This design was run with modified .lib files in place of the original ASAP7 PDK's. Gate delays, capacitances and power were changed (see the excerpt below), so these are not the results of the original ASAP7. The PDK's .lef, .gds and wire RC files are unchanged.

--- config.mk ---
export PLATFORM = asap7
export DESIGN_NAME = serial_sub_flat
export DESIGN_NICKNAME = d
export VERILOG_FILES = /design/src/rtl/serial_sub_if.sv /design/src/rtl/serial_sub.sv /design/src/flat_wrapper.sv
export SDC_FILE = /design/constraint.sdc
export NUM_CORES = 1
export LEC_CHECK = 0
export BUFFER_PORTS_ARGS = -buffer_cell BUFx2_ASAP7_75t_R
export CORE_MARGIN = 2
export CORE_UTILIZATION = 61
export CORNER = WC
export CTS_BUF_LIST = BUFx16f_ASAP7_75t_R
export CTS_CLUSTER_DIAMETER = 30
export DETAILED_ROUTE_END_ITERATION = 8
export GPL_ROUTABILITY_DRIVEN = 0
export PLACE_DENSITY = 0.83
export SYNTH_ARGS = -nofsm -noshare
export SYNTH_HDL_FRONTEND = slang
export SYNTH_SLANG_ARGS = --single-unit
export WC_NLDM_LIB_FILES = /design/modified/asap7sc7p5t_AO_RVT_SS_nldm_211120.lib /design/modified/asap7sc7p5t_INVBUF_RVT_SS_nldm_220122.lib /design/modified/asap7sc7p5t_OA_RVT_SS_nldm_211120.lib /design/modified/asap7sc7p5t_SIMPLE_RVT_SS_nldm_211120.lib /design/modified/asap7sc7p5t_SEQ_RVT_SS_nldm_220123.lib
--- constraint.sdc ---
# times in ps, capacitances in fF
create_clock -name clk -period 1290 [get_ports clk]
set_input_delay 193.5 -clock clk [delete_from_list [all_inputs] [get_ports clk]]
set_output_delay 193.5 -clock clk [all_outputs]
set_load 3 [all_outputs]
--- src/rtl/serial_sub_if.sv ---
// serial_sub_if: operand/result bundle between a requester and the bit-serial subtractor
interface serial_sub_if #(parameter int WIDTH = 8);
    logic             start;
    logic [WIDTH-1:0] a;
    logic [WIDTH-1:0] b;
    logic             busy;
    logic             done;
    logic [WIDTH-1:0] diff;
    logic             borrow;
    modport master (output start, a, b, input busy, done, diff, borrow);
    modport slave (input start, a, b, output busy, done, diff, borrow);
endinterface

--- src/rtl/serial_sub.sv ---
// serial_sub: bit-serial unsigned subtractor, one bit per cycle LSB first through a single fsub cell
module fsub (
    input  logic A,
    input  logic B,
    input  logic C,
    output logic SUM,
    output logic BORROW
);
    assign SUM = A ^ B ^ C;
    assign BORROW = (~A & B) | (~A & C) | (B & C);
endmodule

module serial_sub #(
    parameter int WIDTH = 8
) (
    input logic        clk,
    input logic        rst,
    serial_sub_if.slave bus
);
    localparam int CW = $clog2(WIDTH);
    typedef enum logic [1:0] {IDLE, SHIFT, FIN} state_t;
    state_t           state;
    state_t           nxt;
    logic [WIDTH-1:0] sa;
    logic [WIDTH-1:0] sb;
    logic [WIDTH-1:0] sr;
    logic [WIDTH-1:0] sr_nx;
    logic [WIDTH-1:0] diff_q;
    logic [CW-1:0]    cnt;
    logic             br;
    logic             borrow_q;
    logic             d;
    logic             bo;
    logic             last;
    logic             accept;
    fsub u_fsub (.A(sa[0]), .B(sb[0]), .C(br), .SUM(d), .BORROW(bo));
    assign last = cnt == CW'(WIDTH - 1);
    assign accept = bus.start && state != SHIFT;
    assign sr_nx = {d, sr[WIDTH-1:1]};
    assign bus.busy = state == SHIFT;
    assign bus.done = state == FIN;
    assign bus.diff = diff_q;
    assign bus.borrow = borrow_q;
    // state register
    always_ff @(posedge clk) begin
        if (rst) state <= IDLE;
        else state <= nxt;
    end
    // next state: IDLE and FIN both accept a new request, SHIFT runs until the last bit
    always_comb begin
        nxt = state;
        nxt = (state == SHIFT) ? (last ? FIN : SHIFT) : (bus.start ? SHIFT : IDLE);
    end
    // datapath: capture operands, shift one bit pair per cycle, publish result on the last bit
    always_ff @(posedge clk) begin
        if (rst) begin
            sa <= '0;
            sb <= '0;
            sr <= '0;
            br <= 1'b0;
            cnt <= '0;
            diff_q <= '0;
            borrow_q <= 1'b0;
        end else if (accept) begin
            sa <= bus.a;
            sb <= bus.b;
            sr <= '0;
            br <= 1'b0;
            cnt <= '0;
        end else if (state == SHIFT) begin
            sa <= sa >> 1;
            sb <= sb >> 1;
            sr <= sr_nx;
            br <= bo;
            cnt <= last ? cnt : cnt + CW'(1);
            if (last) begin
                diff_q <= sr_nx;
                borrow_q <= bo;
            end
        end
    end
endmodule
--- src/flat_wrapper.sv ---
// flat-port wrapper written by rule: the top's interface ports become plain ports
module serial_sub_flat 
#(
    parameter int WIDTH = 8
)
  (clk, rst, bus_start, bus_a, bus_b, bus_busy, bus_done, bus_diff, bus_borrow);
  serial_sub_if #(.WIDTH(WIDTH)) bus_i ();
  input logic clk;
  input logic rst;
  input wire logic [$bits(bus_i.start)-1:0] bus_start;
  input wire logic [$bits(bus_i.a)-1:0] bus_a;
  input wire logic [$bits(bus_i.b)-1:0] bus_b;
  output wire logic [$bits(bus_i.busy)-1:0] bus_busy;
  output wire logic [$bits(bus_i.done)-1:0] bus_done;
  output wire logic [$bits(bus_i.diff)-1:0] bus_diff;
  output wire logic [$bits(bus_i.borrow)-1:0] bus_borrow;
  assign bus_i.start = bus_start;
  assign bus_i.a = bus_a;
  assign bus_i.b = bus_b;
  assign bus_busy = bus_i.busy;
  assign bus_done = bus_i.done;
  assign bus_diff = bus_i.diff;
  assign bus_borrow = bus_i.borrow;
  serial_sub #(.WIDTH(WIDTH)) u_core (.clk(clk), .rst(rst), .bus(bus_i));
endmodule
--- asap7_excerpts/config.mk ---
# Some lines of asap7/config.mk
# A value set with ?= is a default, which the design's own settings replace.
export DONT_USE_CELLS          = *x1p*_ASAP7* *xp*_ASAP7*
export DONT_USE_CELLS          += SDF* ICG*
export PLACE_DENSITY ?= 0.60
export MIN_ROUTING_LAYER       ?= M2
export MIN_CLK_ROUTING_LAYER   ?= M4
export MAX_ROUTING_LAYER       ?= M7
--- asap7_excerpts/tech.lef ---
# Some lines of asap7/lef/asap7_tech_1x_201209.lef
LAYER M1
  TYPE ROUTING ;
  DIRECTION VERTICAL ;
  PITCH 0.036 ;
  WIDTH 0.018 ;
END M1
LAYER M2
  TYPE ROUTING ;
  DIRECTION HORIZONTAL ;
  WIDTH 0.018 ;
  PITCH 0.045 0.036 ;
END M2
LAYER M3
  TYPE ROUTING ;
  DIRECTION VERTICAL ;
  PITCH 0.036 ;
  WIDTH 0.018 ;
END M3
LAYER M4
  TYPE ROUTING ;
  DIRECTION HORIZONTAL ;
  PITCH 0.048 ;
  WIDTH 0.024 ;
END M4
LAYER M5
  TYPE ROUTING ;
  DIRECTION VERTICAL ;
  PITCH 0.048 ;
  WIDTH 0.024 ;
END M5
LAYER M6
  TYPE ROUTING ;
  DIRECTION HORIZONTAL ;
  PITCH 0.064 ;
  WIDTH 0.032 ;
END M6
LAYER M7
  TYPE ROUTING ;
  DIRECTION VERTICAL ;
  PITCH 0.064 ;
  WIDTH 0.032 ;
  TYPE ROUTING ;
  DIRECTION VERTICAL ;
END M7
# Some lines of asap7/lef/asap7sc7p5t_28_R_1x_220121a.lef
SITE asap7sc7p5t
  CLASS CORE ;
  SIZE 0.054 BY 0.270 ;
END asap7sc7p5t
--- asap7_excerpts/setRC.tcl ---
# Some lines of asap7/setRC.tcl
# kohm/um and fF/um, for estimates until the routed wires are extracted.
set_layer_rc -layer M2 -resistance 4.62311E-02 -capacitance 1.84542E-01
set_layer_rc -layer M3 -resistance 3.63251E-02 -capacitance 1.53955E-01
set_layer_rc -layer M4 -resistance 2.03083E-02 -capacitance 1.89434E-01
set_layer_rc -layer M5 -resistance 1.93005E-02 -capacitance 1.71593E-01
set_layer_rc -layer M6 -resistance 1.18619E-02 -capacitance 1.76146E-01
set_layer_rc -layer M7 -resistance 1.25311E-02 -capacitance 1.47030E-01
set_wire_rc -signal -resistance 3.23151E-02 -capacitance 1.73323E-01
set_wire_rc -clock -resistance 5.13971E-02 -capacitance 1.44549E-01
--- asap7_excerpts/modified/cells.lib ---
/* Modified .lib (not the original ASAP7 values) */
/* An excerpt, not the whole library; the values are the modified ones that the flow read. It holds,
   for a selection of cell families, the type with the most total area after synthesis of run 1.
   Some cells of the worst setup path after synthesis of run 1 are included. Delay tables are given
   for some arcs of that path, cut to the rows and columns near its slews and loads. The other
   tables are samples, cut to their first index points. Units and nominal conditions, the same in
   each file, are given once. Everything else is left out. */
/* /design/modified/asap7sc7p5t_AO_RVT_SS_nldm_211120.lib (modified) */
library (asap7sc7p5t_AO_RVT_SS_nldm_211120) {
  delay_model : table_lookup;
  capacitive_load_unit (1,ff);
  leakage_power_unit : "1pW";
  time_unit : "1ps";
  voltage_unit : "1V";
  nom_voltage : 0.63;
  lu_table_template (delay_template_7x7_x1) {
    variable_1 : input_net_transition;
    variable_2 : total_output_net_capacitance;
  }
  power_lut_template (power_template_7x7_x1) {
    variable_1 : input_transition_time;
    variable_2 : total_output_net_capacitance;
  }
  cell (AO221x1_ASAP7_75t_R) {
    area : 0.1458;
    leakage_power () {
      value : 729.745;
    }
    pin (Y) {
      direction : output;
      function : "(A1 * A2) + (B1 * B2) + (C)";
      timing () {
        related_pin : "A1";
        timing_sense : positive_unate;
        timing_type : combinational;
        cell_rise (delay_template_7x7_x1) {
          index_1 ("5, 10");
          index_2 ("0.72, 1.44");
          values ( \
            "69.79, 80.7357", \
            "72.5192, 83.4891" \
          );
        }
      }
      internal_power () {
        related_pin : "C";
        when : "(!A1 * !A2 * !B1 * !B2)";
        rise_power (power_template_7x7_x1) {
          index_1 ("5, 10");
          index_2 ("0.72, 1.44");
          values ( \
            "0.0707471, 0.0731881", \
            "0.0696236, 0.0721253" \
          );
        }
      }
    }
    pin (A1) {
      direction : input;
      capacitance : 0.56393;
    }
    pin (A2) {
      direction : input;
      capacitance : 0.522022;
    }
    pin (B1) {
      direction : input;
      capacitance : 0.623916;
    }
    pin (B2) {
      direction : input;
      capacitance : 0.581869;
    }
    pin (C) {
      direction : input;
      capacitance : 0.577785;
    }
  }
}
/* /design/modified/asap7sc7p5t_INVBUF_RVT_SS_nldm_220122.lib (modified) */
library (asap7sc7p5t_INVBUF_RVT_SS_nldm_211120) {
  lu_table_template (delay_template_7x7_x1) {
    variable_1 : input_net_transition;
    variable_2 : total_output_net_capacitance;
  }
  cell (BUFx2_ASAP7_75t_R) {
    area : 0.0729;
    leakage_power () {
      value : 1565.3;
    }
    pin (Y) {
      direction : output;
      function : "A";
    }
    pin (A) {
      direction : input;
      capacitance : 0.66858;
    }
  }
  cell (BUFx3_ASAP7_75t_R) {
    area : 0.08748;
    pin (Y) {
      direction : output;
      function : "A";
      timing () {
        related_pin : "A";
        timing_sense : positive_unate;
        timing_type : combinational;
        cell_rise (delay_template_7x7_x1) {
          index_1 ("80, 160, 320");
          index_2 ("5.76, 11.52, 23.04");
          values ( \
            "74.4239, 91.8725, 125.788", \
            "93.735, 111.109, 145.208", \
            "120.19, 137.921, 171.639" \
          );
        }
      }
    }
    pin (A) {
      direction : input;
      capacitance : 0.775773;
    }
  }
  cell (INVx1_ASAP7_75t_R) {
    area : 0.04374;
    leakage_power () {
      value : 530.369;
    }
    pin (Y) {
      direction : output;
      function : "!A";
      timing () {
        related_pin : "A";
        timing_sense : negative_unate;
        timing_type : combinational;
        cell_fall (delay_template_7x7_x1) {
          index_1 ("40, 80, 160");
          index_2 ("2.88, 5.76, 11.52");
          values ( \
            "61.2945, 88.0752, 141.366", \
            "84.5334, 117.78, 171.569", \
            "115.377, 162.571, 230.006" \
          );
        }
      }
    }
    pin (A) {
      direction : input;
      capacitance : 0.659793;
    }
  }
  cell (INVx5_ASAP7_75t_R) {
    area : 0.10206;
    pin (Y) {
      direction : output;
      function : "!A";
      timing () {
        related_pin : "A";
        timing_sense : negative_unate;
        timing_type : combinational;
        cell_fall (delay_template_7x7_x1) {
          index_1 ("80, 160");
          index_2 ("2.88, 5.76, 11.52");
          values ( \
            "41.0613, 54.5633, 75.0655", \
            "55.0232, 73.9713, 102.615" \
          );
        }
      }
    }
    pin (A) {
      direction : input;
      capacitance : 3.07548;
    }
  }
}
/* /design/modified/asap7sc7p5t_OA_RVT_SS_nldm_211120.lib (modified) */
library (asap7sc7p5t_OA_RVT_SS_nldm_211120) {
  lu_table_template (delay_template_7x7_x1) {
    variable_1 : input_net_transition;
    variable_2 : total_output_net_capacitance;
  }
  power_lut_template (power_template_7x7_x1) {
    variable_1 : input_transition_time;
    variable_2 : total_output_net_capacitance;
  }
  cell (OA211x2_ASAP7_75t_R) {
    area : 0.11664;
    leakage_power () {
      value : 2154.93;
    }
    pin (Y) {
      direction : output;
      function : "(A1 * B * C) + (A2 * B * C)";
      timing () {
        related_pin : "A1";
        timing_sense : positive_unate;
        timing_type : combinational;
        cell_rise (delay_template_7x7_x1) {
          index_1 ("5, 10, 20");
          index_2 ("1.44, 2.88, 5.76");
          values ( \
            "58.2642, 68.3119, 85.131", \
            "60.401, 70.424, 87.2635", \
            "64.9614, 75.0137, 91.8237" \
          );
        }
      }
      internal_power () {
        related_pin : "C";
        when : "(!A1 * A2 * B)";
        rise_power (power_template_7x7_x1) {
          index_1 ("5, 10");
          index_2 ("1.44, 2.88");
          values ( \
            "0.131226, 0.134665", \
            "0.130609, 0.134058" \
          );
        }
      }
    }
    pin (A1) {
      direction : input;
      capacitance : 0.588273;
    }
    pin (A2) {
      direction : input;
      capacitance : 0.625824;
    }
    pin (B) {
      direction : input;
      capacitance : 0.474425;
    }
    pin (C) {
      direction : input;
      capacitance : 0.487703;
    }
  }
}
/* /design/modified/asap7sc7p5t_SIMPLE_RVT_SS_nldm_211120.lib (modified) */
library (asap7sc7p5t_SIMPLE_RVT_SS_nldm_211120) {
  lu_table_template (delay_template_7x7_x1) {
    variable_1 : input_net_transition;
    variable_2 : total_output_net_capacitance;
  }
  cell (AND4x1_ASAP7_75t_R) {
    area : 0.10206;
    leakage_power () {
      value : 1355.73;
    }
    pin (Y) {
      direction : output;
      function : "(A * B * C * D)";
      timing () {
        related_pin : "A";
        timing_sense : positive_unate;
        timing_type : combinational;
        cell_rise (delay_template_7x7_x1) {
          index_1 ("5, 10");
          index_2 ("0.72, 1.44");
          values ( \
            "45.0601, 52.5518", \
            "46.2544, 53.7194" \
          );
        }
      }
    }
    pin (A) {
      direction : input;
      capacitance : 0.752163;
    }
    pin (B) {
      direction : input;
      capacitance : 0.69488;
    }
    pin (C) {
      direction : input;
      capacitance : 0.68994;
    }
    pin (D) {
      direction : input;
      capacitance : 0.716014;
    }
  }
  cell (FAx1_ASAP7_75t_R) {
    area : 0.20412;
    leakage_power () {
      value : 1868.15;
    }
    pin (CON) {
      direction : output;
      function : "(!A * !B) + (!A * !CI) + (!B * !CI)";
      timing () {
        related_pin : "A";
        timing_sense : negative_unate;
        timing_type : combinational;
        cell_rise (delay_template_7x7_x1) {
          index_1 ("5, 10, 20");
          index_2 ("0.72, 1.44");
          values ( \
            "49.6312, 65.5087", \
            "52.5303, 68.4564", \
            "57.6513, 73.634" \
          );
        }
      }
    }
    pin (SN) {
      direction : output;
      function : "(A * B * !CI) + (A * !B * CI) + (!A * B * CI) + (!A * !B * !CI)";
    }
    pin (A) {
      direction : input;
      capacitance : 2.0177;
    }
    pin (B) {
      direction : input;
      capacitance : 2.20772;
    }
    pin (CI) {
      direction : input;
      capacitance : 1.67532;
    }
  }
  cell (NAND2x2_ASAP7_75t_R) {
    area : 0.1458;
    leakage_power () {
      value : 958.701;
    }
    pin (Y) {
      direction : output;
      function : "(!A) + (!B)";
      timing () {
        related_pin : "A";
        timing_sense : negative_unate;
        timing_type : combinational;
        cell_rise (delay_template_7x7_x1) {
          index_1 ("80, 160");
          index_2 ("5.76, 11.52, 23.04");
          values ( \
            "78.021, 104.924, 156.647", \
            "106.134, 142.841, 198.933" \
          );
        }
      }
    }
    pin (A) {
      direction : input;
      capacitance : 2.52562;
    }
    pin (B) {
      direction : input;
      capacitance : 2.69444;
    }
  }
  cell (NOR2x1_ASAP7_75t_R) {
    area : 0.08748;
    leakage_power () {
      value : 811.518;
    }
    pin (Y) {
      direction : output;
      function : "(!A * !B)";
      timing () {
        related_pin : "A";
        timing_sense : negative_unate;
        timing_type : combinational;
        cell_rise (delay_template_7x7_x1) {
          index_1 ("5, 10, 20");
          index_2 ("0.72, 1.44");
          values ( \
            "27.8894, 37.1896", \
            "31.1536, 40.5228", \
            "36.8044, 46.2436" \
          );
        }
      }
    }
    pin (A) {
      direction : input;
      capacitance : 0.996617;
    }
    pin (B) {
      direction : input;
      capacitance : 1.01299;
    }
  }
  cell (OR5x1_ASAP7_75t_R) {
    area : 0.11664;
    leakage_power () {
      value : 654.719;
    }
    pin (Y) {
      direction : output;
      function : "(A) + (B) + (C) + (D) + (E)";
      timing () {
        related_pin : "A";
        timing_sense : positive_unate;
        timing_type : combinational;
        cell_rise (delay_template_7x7_x1) {
          index_1 ("5, 10");
          index_2 ("0.72, 1.44");
          values ( \
            "36.328, 44.1189", \
            "39.0779, 46.876" \
          );
        }
      }
    }
    pin (A) {
      direction : input;
      capacitance : 0.526533;
    }
    pin (B) {
      direction : input;
      capacitance : 0.473866;
    }
    pin (C) {
      direction : input;
      capacitance : 0.472181;
    }
    pin (D) {
      direction : input;
      capacitance : 0.473577;
    }
    pin (E) {
      direction : input;
      capacitance : 0.51412;
    }
  }
}
/* /design/modified/asap7sc7p5t_SEQ_RVT_SS_nldm_220123.lib (modified) */
library (asap7sc7p5t_SEQ_RVT_SS_nldm_220123) {
  lu_table_template (delay_template_7x7) {
    variable_1 : input_net_transition;
    variable_2 : total_output_net_capacitance;
  }
  power_lut_template (passive_power_template_7x1) {
    variable_1 : input_transition_time;
  }
  cell (DFFHQNx1_ASAP7_75t_R) {
    area : 0.2916;
    leakage_power () {
      value : 3116.76;
    }
    pin (QN) {
      direction : output;
      function : "IQN";
      timing () {
        related_pin : "CLK";
        timing_sense : non_unate;
        timing_type : rising_edge;
        cell_rise (delay_template_7x7) {
          index_1 ("5, 10, 20");
          index_2 ("1.44, 2.88, 5.76");
          values ( \
            "132.405, 154.051, 190.573", \
            "135.522, 157.178, 193.694", \
            "141.88, 163.528, 200.059" \
          );
        }
      }
    }
    pin (CLK) {
      direction : input;
      capacitance : 0.576163;
      internal_power () {
        when : "(!D * !QN)";
        fall_power (passive_power_template_7x1) {
          index_1 ("5, 10");
          values ( \
            "0.67244, 0.669307" \
          );
        }
      }
    }
    pin (D) {
      direction : input;
      capacitance : 0.676897;
    }
    ff (IQN,IQNN) {
      clocked_on : "CLK";
      next_state : "!D";
    }
  }
}
# results with the modified .lib
### After elaboration in Yosys (flattened, before gate mapping)

Cells that the tools add are included.

| cells by class | value |
|---|---|
| bitwise logic cells | 10 |
| equal/unequal tests | 4 |
| $lt $le $gt $ge | 0 |
| reductions and logical operators | 5 |
| $mul | 0 |
| add/subtract/negate cells | 1 |
| div/mod/pow operators | 0 |
| multiplexer cells | 7 |
| shift-type cells | 0 |

Operator list:

| kind | count |
|---|---|
| 2-to-1 mux 8 bit | 4 |
| 2-to-1 mux 2 bit | 2 |
| adder 3 x 1 -> 3 bit, second input constant | 1 |
| AND 1 bit | 3 |
| == test 3 bit, second input constant | 1 |
| inverter 1 bit | 3 |
| AND reduction 3 bit | 1 |
| == test 2 x 1 -> 1 bit, second input constant | 1 |
| == test 2 bit, second input constant | 1 |
| != test 2 x 1 -> 1 bit, second input constant | 1 |
| bitwise OR 1 bit | 2 |
| AND reduction 2 bit | 1 |
| nonzero test 2 bit | 1 |
| OR reduction 2 bit | 1 |
| XOR 1 bit | 2 |
| logical AND 1 bit | 1 |
| 2-to-1 mux 1 bit | 1 |

| storage, ports and cells | value |
|---|---|
| bits in latches | 0 |
| flip-flop bits (word level) | 39 |
| word-level logic and storage cells | 35 |
| bits of input ports | 19 |
| bits in read-only memories | 0 |
| memories | 0 |
| memory bits (writable) | 0 |
| output and inout port bits | 11 |

### Longest topological paths before layout

Gate-level depths: netlist of run 1.

| logic depth | value |
|---|---|
| depth after elaboration | 4 |
| mapped depth | 5 |
| gate-level depth less buffers | 5 |

### Hierarchy

A second synthesis of run 1 with hierarchy kept.

| unflattened totals | value |
|---|---|
| cell total of the unflattened synthesis | 205 |
| area, all modules | 26.827 µm² |

By module, submodules not included:

| module | times used | cells an instance | area each (µm²) |
|---|---|---|---|
| serial_sub | 1 | 202 | 26.477 |
| fsub | 1 | 3 | 0.350 |

### Worst setup path before layout of run 1

OpenSTA, ideal clock, no wires.

| path | value |
|---|---|
| kind | register -> output |
| start | reg u_core.state[0] |
| end | out bus_busy |
| path slack | 629.8 ps |
| required time | 1096.5 ps |
| cell stages (with the launch flop) | 5 |
| arrival time | 466.7 ps |
| buffers on the path | 1 |
| cells stage by stage | DFFHQNx1 INVx5 NAND2x2 BUFx3 INVx1 |

| on the way | value |
|---|---|
| cells in the longest elaborated chain, start to end | 1 |

RTL lines:

| what | line | source |
|---|---|---|
| start, declared | serial_sub.sv:22 | `state_t state;` |
| start signal, assigned | serial_sub.sv:47 | `else state <= nxt;` |
| == test 2 x 1 -> 1 bit | serial_sub.sv:40 | `assign bus.busy = state == SHIFT;` |
| end, declared | flat_wrapper.sv:13 | `output wire logic [$bits(bus_i.busy)-1:0] bus_busy;` |

No other way between the ends.

### Worst setup path after layout of run 1

Same ends and word-level chain as after synthesis.

### Use of the excerpt's cells after synthesis of run 1

Instances and area:

| cell | count | area of all instances (µm²) |
|---|---|---|
| DFFHQNx1 | 38 | 11.081 |
| OA211x2 | 21 | 2.449 |
| AO221x1 | 14 | 2.041 |
| INVx1 | 38 | 1.662 |
| NOR2x1 | 15 | 1.312 |
| AND4x1 | 12 | 1.225 |
| OR5x1 | 8 | 0.933 |
| BUFx2 | 9 | 0.656 |
| BUFx3 | 4 | 0.350 |
| FAx1 | 1 | 0.204 |
| NAND2x2 | 1 | 0.146 |
| INVx5 | 1 | 0.102 |
| other types (16) | 43 | 4.491 |
| all cells | 205 | 26.652 |

### Slew, load and delay along the worst setup path after synthesis of run 1

OpenSTA, ideal clock, no wires.

| launch | value |
|---|---|
| kind | register -> output |
| launch clock arrival | 0.0 ps |

Arc by arc:

| cell | pins | transitions | input slew (ps) | load capacitance (fF) | arc delay (ps) | output arrival (ps) |
|---|---|---|---|---|---|---|
| DFFHQNx1 | CLK -> QN | rise -> rise | 0.0 | 3.74 | 161.9 | 161.9 |
| INVx5 | A -> Y | rise -> fall | 121.7 | 7.86 | 73.7 | 235.6 |
| NAND2x2 | A -> Y | fall -> rise | 82.1 | 6.23 | 81.0 | 316.6 |
| BUFx3 | A -> Y | rise -> rise | 95.4 | 6.43 | 80.2 | 396.7 |
| INVx1 | A -> Y | rise -> fall | 52.8 | 3.00 | 69.9 | 466.7 |

| end of the path | value |
|---|---|
| arrival time | 466.7 ps |
| required time | 1096.5 ps |
| path slack | 629.8 ps |

# results with the modified .lib
==> out/metrics.cfg, run 1 <==
[routing]
viasPerCell = 6.96
ant_nets = 0
wirelength_um = 499
first_iter_violations = 112
drcViolationCount = 0
dr.pass1.iters = 4
vias = 1901
routedWlPerCell_um = 1.83

[setup_path]
start_kind = register
critPathMaxFanout = 27
path_class = reg2out
required_ps = 1097
cp.arrival_ps = 826
end_kind = output port

[synth]
netlist_instances = 205
synth_ff_type = DFFHQNx1
synth_commonest_cells = DFFHQNx1 (38), INVx1 (38), OA211x2 (21)
syn_area_um2 = 26.7
avgSynthCellArea_um2 = 0.130
synth.largest_area_cell = DFFHQNx1
yosys.area.top_type_share_pct = 41.6
synth_warnings = 1
synth_fp_nets = 225
synth.area.top_cells = DFFHQNx1 (42%), OA211x2 (9.2%), AO221x1 (7.7%), INVx1 (6.2%), NOR2x1 (4.9%)
async_reset_ff_share_pct = 0
yosysSeqAreaShare_pct = 41.6
yosysUniqueCellTypes = 28
ys_seq_elements = 38

[run]
maxCapViolCount = 0

[pwr]
powerDensity_nw_per_um2 = 2930
power_frac_comb_pct = 10.3
seqPwrFrac_pct = 50.5
switching_share_pct = 21.6
p_total_uw = 89.1
vdd_drop_max_mv = 1.42
p_leak_uw = 0.305
clock_power_share_pct = 39.2
p_sw_uw = 19.3
cellInternalPower_uw = 69.5

[sta]
rsz0062_at_grt = false
tightest_slew_ps = 251
drv_slew = 0
skew_ps = 4.79
min_period_ps = 1019
hold_violations = 0
timing.final.crit_share_pct = 79.0
relSlewSlack_pct = 21.6
setup_violations = 0
fmax_mhz = 981
fin_setup_tns_ps = 0

[clock_tree]
htreeDepth = 2
tritoncts = built
post_cts.repair.setup_buffers = 0
cts.repair.resized = 0
hold_buffers = 0
clk_pin_slew_worst_paths_ps = 22
cts-root-buf = BUFx16f
cts.sinks = 38
cts_buffers = 5
clock_latency_ps = 83
cts_buffer_depth = 2

[grt]
grt_pass1_vias = 1757
grt_max_degree = 34
grt_pass1_wl_um = 808
grt-ovfl-total = 0
groute.usage.overall_pct = 5.47

[finish]
area_growth_syn_to_layout_pct = 14.2
drive_gt1_share_pct = 33.9
antenna_cells = 0
nNetsFinal = 246

[placed_design]
dpl.hpwl_um = 354
port_buffers = 29

[floorplan]
die_area_um2 = 113
core_um2 = 40.6
std_cell_rows = 23
initial_core_util_pct = 65.7
dieHeight_um = 10.6
io_pins = 30
die_w_um = 10.6

[run_status]
status = complete, no violations

[hold_path]
hp-class = reg2reg

critical path: stages, from the launching register on:
cell      delay [ps]
DFFHQNx2         251
INVx5            170
NAND2x2          168
INVx1             68
BUFx2             79
worst paths after layout:
check / from / to / slack [ps] / depth (start not counted)
worst max-delay path: u_core.state[0] / bus_busy / 271 / 4
worst min-delay path: u_core.sr[6] / u_core.bus.diff[5] / 147 / 1
worst max register to register: u_core.state[1] / u_core.bus.diff[0] / 509 / 4
worst min register to register: u_core.sr[6] / u_core.bus.diff[5] / 147 / 1
state kept, by name (all words and copies together) (netlist names):
signal and flops:
u_core.cnt 3, u_core.sb 8, u_core.sr 7, u_core.sa 8, u_core.br 1, u_core.bus.diff 8, u_core.bus.borrow 1, u_core.state 2
logic make-up after synthesis:
family	share of synthesized area [%]
compound gates	24.1
fa+ha+maj	0.766
buf+inv	14.0
flops	41.6
simple gates	19.5
placed cells by master (no fill, tap or decap), drive strengths merged, types with 3 or more instances in the layout:
master / count
AO221: 14
OA211: 21
AND4: 12
AND2: 3
BUF: 37
DFFHQN: 38
INV: 45
OR3: 8
OR5: 8
NOR2: 15
OR2: 4
AO21: 11
OAI22: 3
routing by layer:
metal  part of all wire, %  global-route usage, %  wire (µm)
M6                       0                      0          0
M3                      48                   10.5        241
M2                      37                   11.4        186
M4                     8.6                   2.45         43
M5                     5.4                   2.48         27
M7                       0                      0          0
power groups by stage:
stage	logic (µW)	clock network [µW]	registers, µW
after global routing	9.49	36.2	45.1
after CTS	9.09	35.1	45.0
final	9.14	35.0	45.0
after global placement	8.84	0	46.2
after floorplan	8.24	0	45.9
after detailed placement	9.05	0	46.3
area by class of cell:
class	instances	area (µm²)
Timing Repair Buffer	32	2.33
Tap cell	46	1.34
Clock inverter	3	0.175
Clock buffer	5	1.60
Multi-Input combinational cell	107	11.8
Sequential cell	38	11.1
Fill cell	194	10.1
Inverter	42	2.01
stage by stage:
| stage | hold slack [ps] | util [%] | cell area (µm²) | setup slack [ps] | cells |
|---|---|---|---|---|---|
| after floorplan | 143 | - | 26.7 | 630 | 205 |
| after detailed placement | 148 | 70.6 | 28.6 | 376 | 265 |
| final | 147 | 75.0 | 30.4 | 271 | 273 |
| after CTS | 149 | 75.0 | 30.4 | 279 | 273 |
| after global placement | 147 | 70.6 | 28.6 | 384 | 265 |
| after global routing | 159 | 75.0 | 30.4 | 244 | 273 |
Note: power is estimated with default switching activity, not from simulation.
==> run 2, diff against run 1 <==
- CORE_UTILIZATION: 61 -> 57
- PLACE_DENSITY: 0.83 -> 0.78
- clock period: 1290 -> 1000 ps (I/O delays scaled with it)
# results with the modified .lib
==> run 2 against run 1 <==
- sequential cell count stayed put
- combinational power rose by 33%
- via count shrank 1.4%
- largest cell class unchanged
- highest routed layer unchanged
- sequential power grew 28%
- critical path type unchanged
- global-route usage down 0.20 points
- final cell count grew 1.8%
==> out/metrics.cfg, run 2 (synthesis results as in run 1) <==
[sta]
setup_violations = 0  ; unchanged
fin_setup_tns_ps = 0  ; unchanged
timing.final.crit_share_pct = 74.1
drv_slew = 0  ; unchanged
hold_violations = 0  ; unchanged
skew_ps = 4.61  ; -0.180 ps
relSlewSlack_pct = 14.4  ; -7.1 points
tightest_slew_ps = 274  ; +22.8 ps
fmax_mhz = 1350
rsz0062_at_grt = false
min_period_ps = 741

[clock_tree]
clock_latency_ps = 82  ; about the same
htreeDepth = 2  ; unchanged
cts-root-buf = BUFx16f
cts_buffers = 5  ; unchanged
cts.sinks = 38  ; unchanged
hold_buffers = 0  ; unchanged
tritoncts = built
post_cts.repair.setup_buffers = 0  ; unchanged
cts.repair.resized = 0  ; unchanged
clk_pin_slew_worst_paths_ps = 21  ; -2 ps
cts_buffer_depth = 2  ; unchanged

[setup_path]
cp.arrival_ps = 591  ; -235 ps
path_class = reg2out
critPathMaxFanout = 19  ; -30%
max_stage_delay_ps = 275  ; +24 ps
start_kind = register
required_ps = 850  ; -247 ps
end_kind = output port
crit_chain = INVx6 -> AND2x2 -> BUFx2
cp_slowest_cell = DFFHQNx3

[pwr]
p_sw_uw = 24.0  ; +25%
vdd_drop_max_mv = 1.03  ; -27%
clock_power_share_pct = 38.5  ; -0.7 points
p_leak_uw = 0.307  ; +0.56%
seqPwrFrac_pct = 50.7  ; +0.2 points
cellInternalPower_uw = 89.5  ; +29%
powerDensity_nw_per_um2 = 3710  ; +27%
switching_share_pct = 21.1  ; -0.52 points
power_frac_comb_pct = 10.7  ; +0.4 points

[finish]
n_fill_cell = 226  ; +16%
regArea_um2 = 11.1  ; unchanged
final_cell_count_no_fill = 278  ; +1.8%
mostFrequentLayoutCells = INVx1 (40), DFFHQNx1 (36), BUFx2 (35)
area_growth_syn_to_layout_pct = 15.0
final_common_cell = INVx1
antenna_cells = 0  ; unchanged
multi_input_comb_area_um2 = 11.8  ; unchanged
drive_gt1_share_pct = 33.9  ; about the same
nNetsFinal = 249  ; +1.2%

[routing]
viasPerCell = 6.74  ; -3.2%
wirelength_m2_um = 210  ; +13%
ant_nets = 0  ; unchanged
wl_m3_um = 245  ; +1.7%
drcViolationCount = 0  ; unchanged
wirelength_um = 513  ; +2.8%
vias = 1874  ; -1.4%
routedWlPerCell_um = 1.85  ; +0.96%
wl_m4_um = 39  ; -9.3%
first_iter_violations = 58  ; -48%
dr.pass1.iters = 3  ; -1

[run_status]
status = complete, no violations

[hold_path]
hp-class = in2reg

[floorplan]
io_pins = 30  ; unchanged
dieHeight_um = 10.8  ; +2.1%
std_cell_rows = 24  ; +4.3%
core_um2 = 43.7  ; +7.8%
die_area_um2 = 117  ; +4.3%
die_w_um = 10.8  ; +2.1%
initial_core_util_pct = 60.9  ; -4.8 points

[grt]
grt_pass1_vias = 1771  ; +0.80%
groute.usage.overall_pct = 5.27  ; -0.20 points
grt_pass1_wl_um = 832  ; +3.0%
grt-ovfl-total = 0  ; unchanged
grt_max_degree = 30  ; -12%

[placed_design]
dpl.hpwl_um = 363  ; +2.5%
dp_cells = 270  ; +1.9%
port_buffers = 29  ; unchanged

[run]
maxCapViolCount = 0  ; unchanged

-- run 2: changes by cell type in the layout (fill, tap and decap cells not counted), sizes merged --
cell	delta
BUF	+3
-- run 2: layout make-up --
class | instances | share of cell area [%]
multi-input cells | 107 | 38.6
clock buffers | 5 | 5.23
clock inverters | 3 | 0.428
repair buffers | 35 | 8.32
inverters | 42 | 6.56
flip-flops and latches | 38 | 36.3
well taps | 48 | 4.56
-- run 2: routing by layer --
metal	global-route usage [%]	part of all wire (%)
M2	11.7	41
M3	9.77	48
M4	2.26	7.6
M5	1.98	3.3
M6	0	0
M7	0	0
-- run 2: final timing paths --
| check | from | end | slack, ps | cells after the start |
|---|---|---|---|---|
| worst max-delay path | u_core.state[1] | bus_done | 259 | 3 |
| worst min register to register | u_core.sr[6] | u_core.bus.diff[5] | 153 | 1 |
| worst max register to register | u_core.state[1] | u_core.cnt[2] | 295 | 3 |
| worst min-delay path | rst | u_core.state[0] | 125 | 2 |
-- run 2: through the flow --
stage / utilization [%] / worst slack (ps) / hold slack [ps] / total power, µW / area (µm²)
after floorplan: - / 383 / 143 / 69.8 / 26.7
after global placement: 66.1 / 324 / 149 / 71.2 / 28.9
after detailed placement: 66.1 / 316 / 152 / 71.4 / 28.9
after CTS: 70.1 / 261 / 123 / 114 / 30.7
after global routing: 70.1 / 245 / 125 / 116 / 30.7
final: 70.1 / 259 / 125 / 114 / 30.7
-- run 2: power groups by stage --
stage / Sequential [µW] / Combinational (µW) / Clock, µW
6_report: 57.7 / 12.2 / 43.8
3_5_place_dp: 59.4 / 12.1 / 0
4_1_cts: 57.7 / 12.2 / 44.2
2_1_floorplan: 59.2 / 10.6 / 0
5_1_grt: 57.8 / 12.7 / 45.6
3_3_place_gp: 59.3 / 11.9 / 0
-- run 2: worst max-delay path, delay by kind of cell, from the launching register on --
family	cells	cell delay [ps]
buffers and inverters	2	165
AND/OR/NAND/NOR	1	65
flip-flops	1	275
==> run 3, diff against run 2 <==
- clock period: 1000 -> 740 ps (I/O delays scaled with it)
# results with the modified .lib
==> run 3 against run 2 <==
- die area unchanged
- register-to-register slack worse by 190 ps
- clock-buffer cell count unchanged
- worst hold slack lost 39 ps
- sequential share of layout area down 0.15 points
- worst setup slack got worse by 190 ps
- sequential cell count stayed put
- largest cell class unchanged
- largest power group unchanged
==> out/metrics.cfg, run 3 (synthesis results as in run 1) <==
[finish]
mostFrequentLayoutCells = INVx1 (39), DFFHQNx1 (36), BUFx2 (35)
final_common_cell = INVx1
antenna_cells = 0  ; unchanged
n_fill_cell = 242  ; +7.1%
area_growth_syn_to_layout_pct = 15.5
multi_input_comb_area_um2 = 11.8  ; unchanged
fin_area_um2 = 30.8  ; +0.43%
postLayoutCoreUtil_pct = 70.4  ; +0.30 points
nNetsFinal = 251  ; +0.80%
regArea_um2 = 11.1  ; unchanged
drive_gt1_share_pct = 34.6  ; +0.72 points

[setup_path]
critPathMaxFanout = 19  ; unchanged
required_ps = 629  ; -221 ps
end_kind = output port
cp.arrival_ps = 559  ; -31 ps
start_kind = register
path_class = reg2out

[pwr]
clock_power_share_pct = 38.5  ; about the same
p_sw_uw = 32.5  ; +35%
power_frac_comb_pct = 10.8  ; about the same
seqPwrFrac_pct = 50.7  ; about the same
powerDensity_nw_per_um2 = 4980  ; +34%
switching_share_pct = 21.2  ; +0.054 points
cellInternalPower_uw = 121  ; +35%
p_leak_uw = 0.310  ; +1.0%
vdd_drop_max_mv = 1.24  ; +20%

[clock_tree]
hold_buffers = 0  ; unchanged
cts_buffers = 5  ; unchanged
cts.sinks = 38  ; unchanged
clk_pin_slew_worst_paths_ps = 21  ; about the same
tritoncts = built
cts-root-buf = BUFx16f
htreeDepth = 2  ; unchanged
cts.repair.resized = 0  ; unchanged
post_cts.repair.setup_buffers = 0  ; unchanged
clock_latency_ps = 83  ; about the same
cts_buffer_depth = 2  ; unchanged

[run]
maxCapViolCount = 0  ; unchanged

[placed_design]
place_area_um2 = 29.1  ; +0.60%
dpl.hpwl_um = 354  ; -2.5%
port_buffers = 29  ; unchanged
pre_cts_ws_ps = 113  ; -203 ps

[grt]
grt_pass1_wl_um = 828  ; -0.48%
grt_max_degree = 31  ; +3.3%
grt_pass1_vias = 1799  ; +1.6%
grt-ovfl-total = 0  ; unchanged
groute.usage.overall_pct = 5.24  ; -0.034 points

[sta]
min_period_ps = 670
setup_slack_ps = 69.6  ; -190 ps
drv_slew = 0  ; unchanged
fin_setup_tns_ps = 0  ; unchanged
skew_ps = 5.01  ; +0.401 ps
relSlewSlack_pct = 38.9  ; +24 points
tightest_slew_ps = 195  ; -78.4 ps
fmax_mhz = 1490
timing.final.crit_share_pct = 90.6
hold_violations = 0  ; unchanged
rsz0062_at_grt = false
setup_violations = 0  ; unchanged

[run_status]
status = complete, no violations

[floorplan]
initial_core_util_pct = 60.9  ; unchanged
dieHeight_um = 10.8  ; unchanged
die_area_um2 = 117  ; unchanged
die_w_um = 10.8  ; unchanged
io_pins = 30  ; unchanged
std_cell_rows = 24  ; unchanged
core_um2 = 43.7  ; unchanged

[hold_path]
hp-class = in2reg

[routing]
viasPerCell = 7.13  ; +5.7%
drcViolationCount = 0  ; unchanged
wirelength_um = 508  ; -0.97%
first_iter_violations = 67  ; +16%
dr.pass1.iters = 4  ; +1
ant_nets = 0  ; unchanged
vias = 1988  ; +6.1%
routedWlPerCell_um = 1.82  ; -1.3%

==> run 3: critical path, cell delays in order, from the launching register on <==
cell and delay [ps]:
DFFHQNx3 255, INVx6 105, AND2x2 63, BUFx2 51
==> run 3: path summary, 6_finish.rpt <==
kind	slack, ps	depth (start not counted)	endpoint	from
setup / recovery	70	3	bus_done	u_core.state[1]
hold / removal	85	2	u_core.state[0]	rst
setup reg to reg	107	3	u_core.bus.diff[5]	u_core.state[1]
hold reg to reg	153	1	u_core.bus.diff[5]	u_core.sr[6]
==> run 3: layout make-up <==
class | count | share of cell area [%]
flip-flops and latches | 38 | 36.1
repair buffers | 37 | 8.85
inverters | 42 | 6.53
clock inverters | 2 | 0.284
clock buffers | 5 | 5.21
multi-input cells | 107 | 38.4
well taps | 48 | 4.55
==> run 3: through the flow <==
stage               std cells  hold WS (ps)  power (µW)
floorplan                 205           104        94.2
global placement          272           150        96.2
finish                    279          85.4         153
CTS                       279          84.8         154
global route              279          86.9         156
detailed placement        272           153        96.4
==> run 3: per-layer routing <==
metal | global-route usage [%] | routed length, µm
M6 | 0 | 0
M5 | 2.86 | 32
M2 | 11.8 | 200
M4 | 2.32 | 54
M7 | 0 | 0
M3 | 8.88 | 222
==> run 3: power groups by stage <==
stage	Sequential, µW	Combinational [µW]	Clock, µW
final	77.8	16.6	59.1
after global routing	77.9	17.3	61.2
after CTS	77.8	16.6	59.4
after detailed placement	80.0	16.4	0
after global placement	80.0	16.2	0
after floorplan	79.9	14.2	0
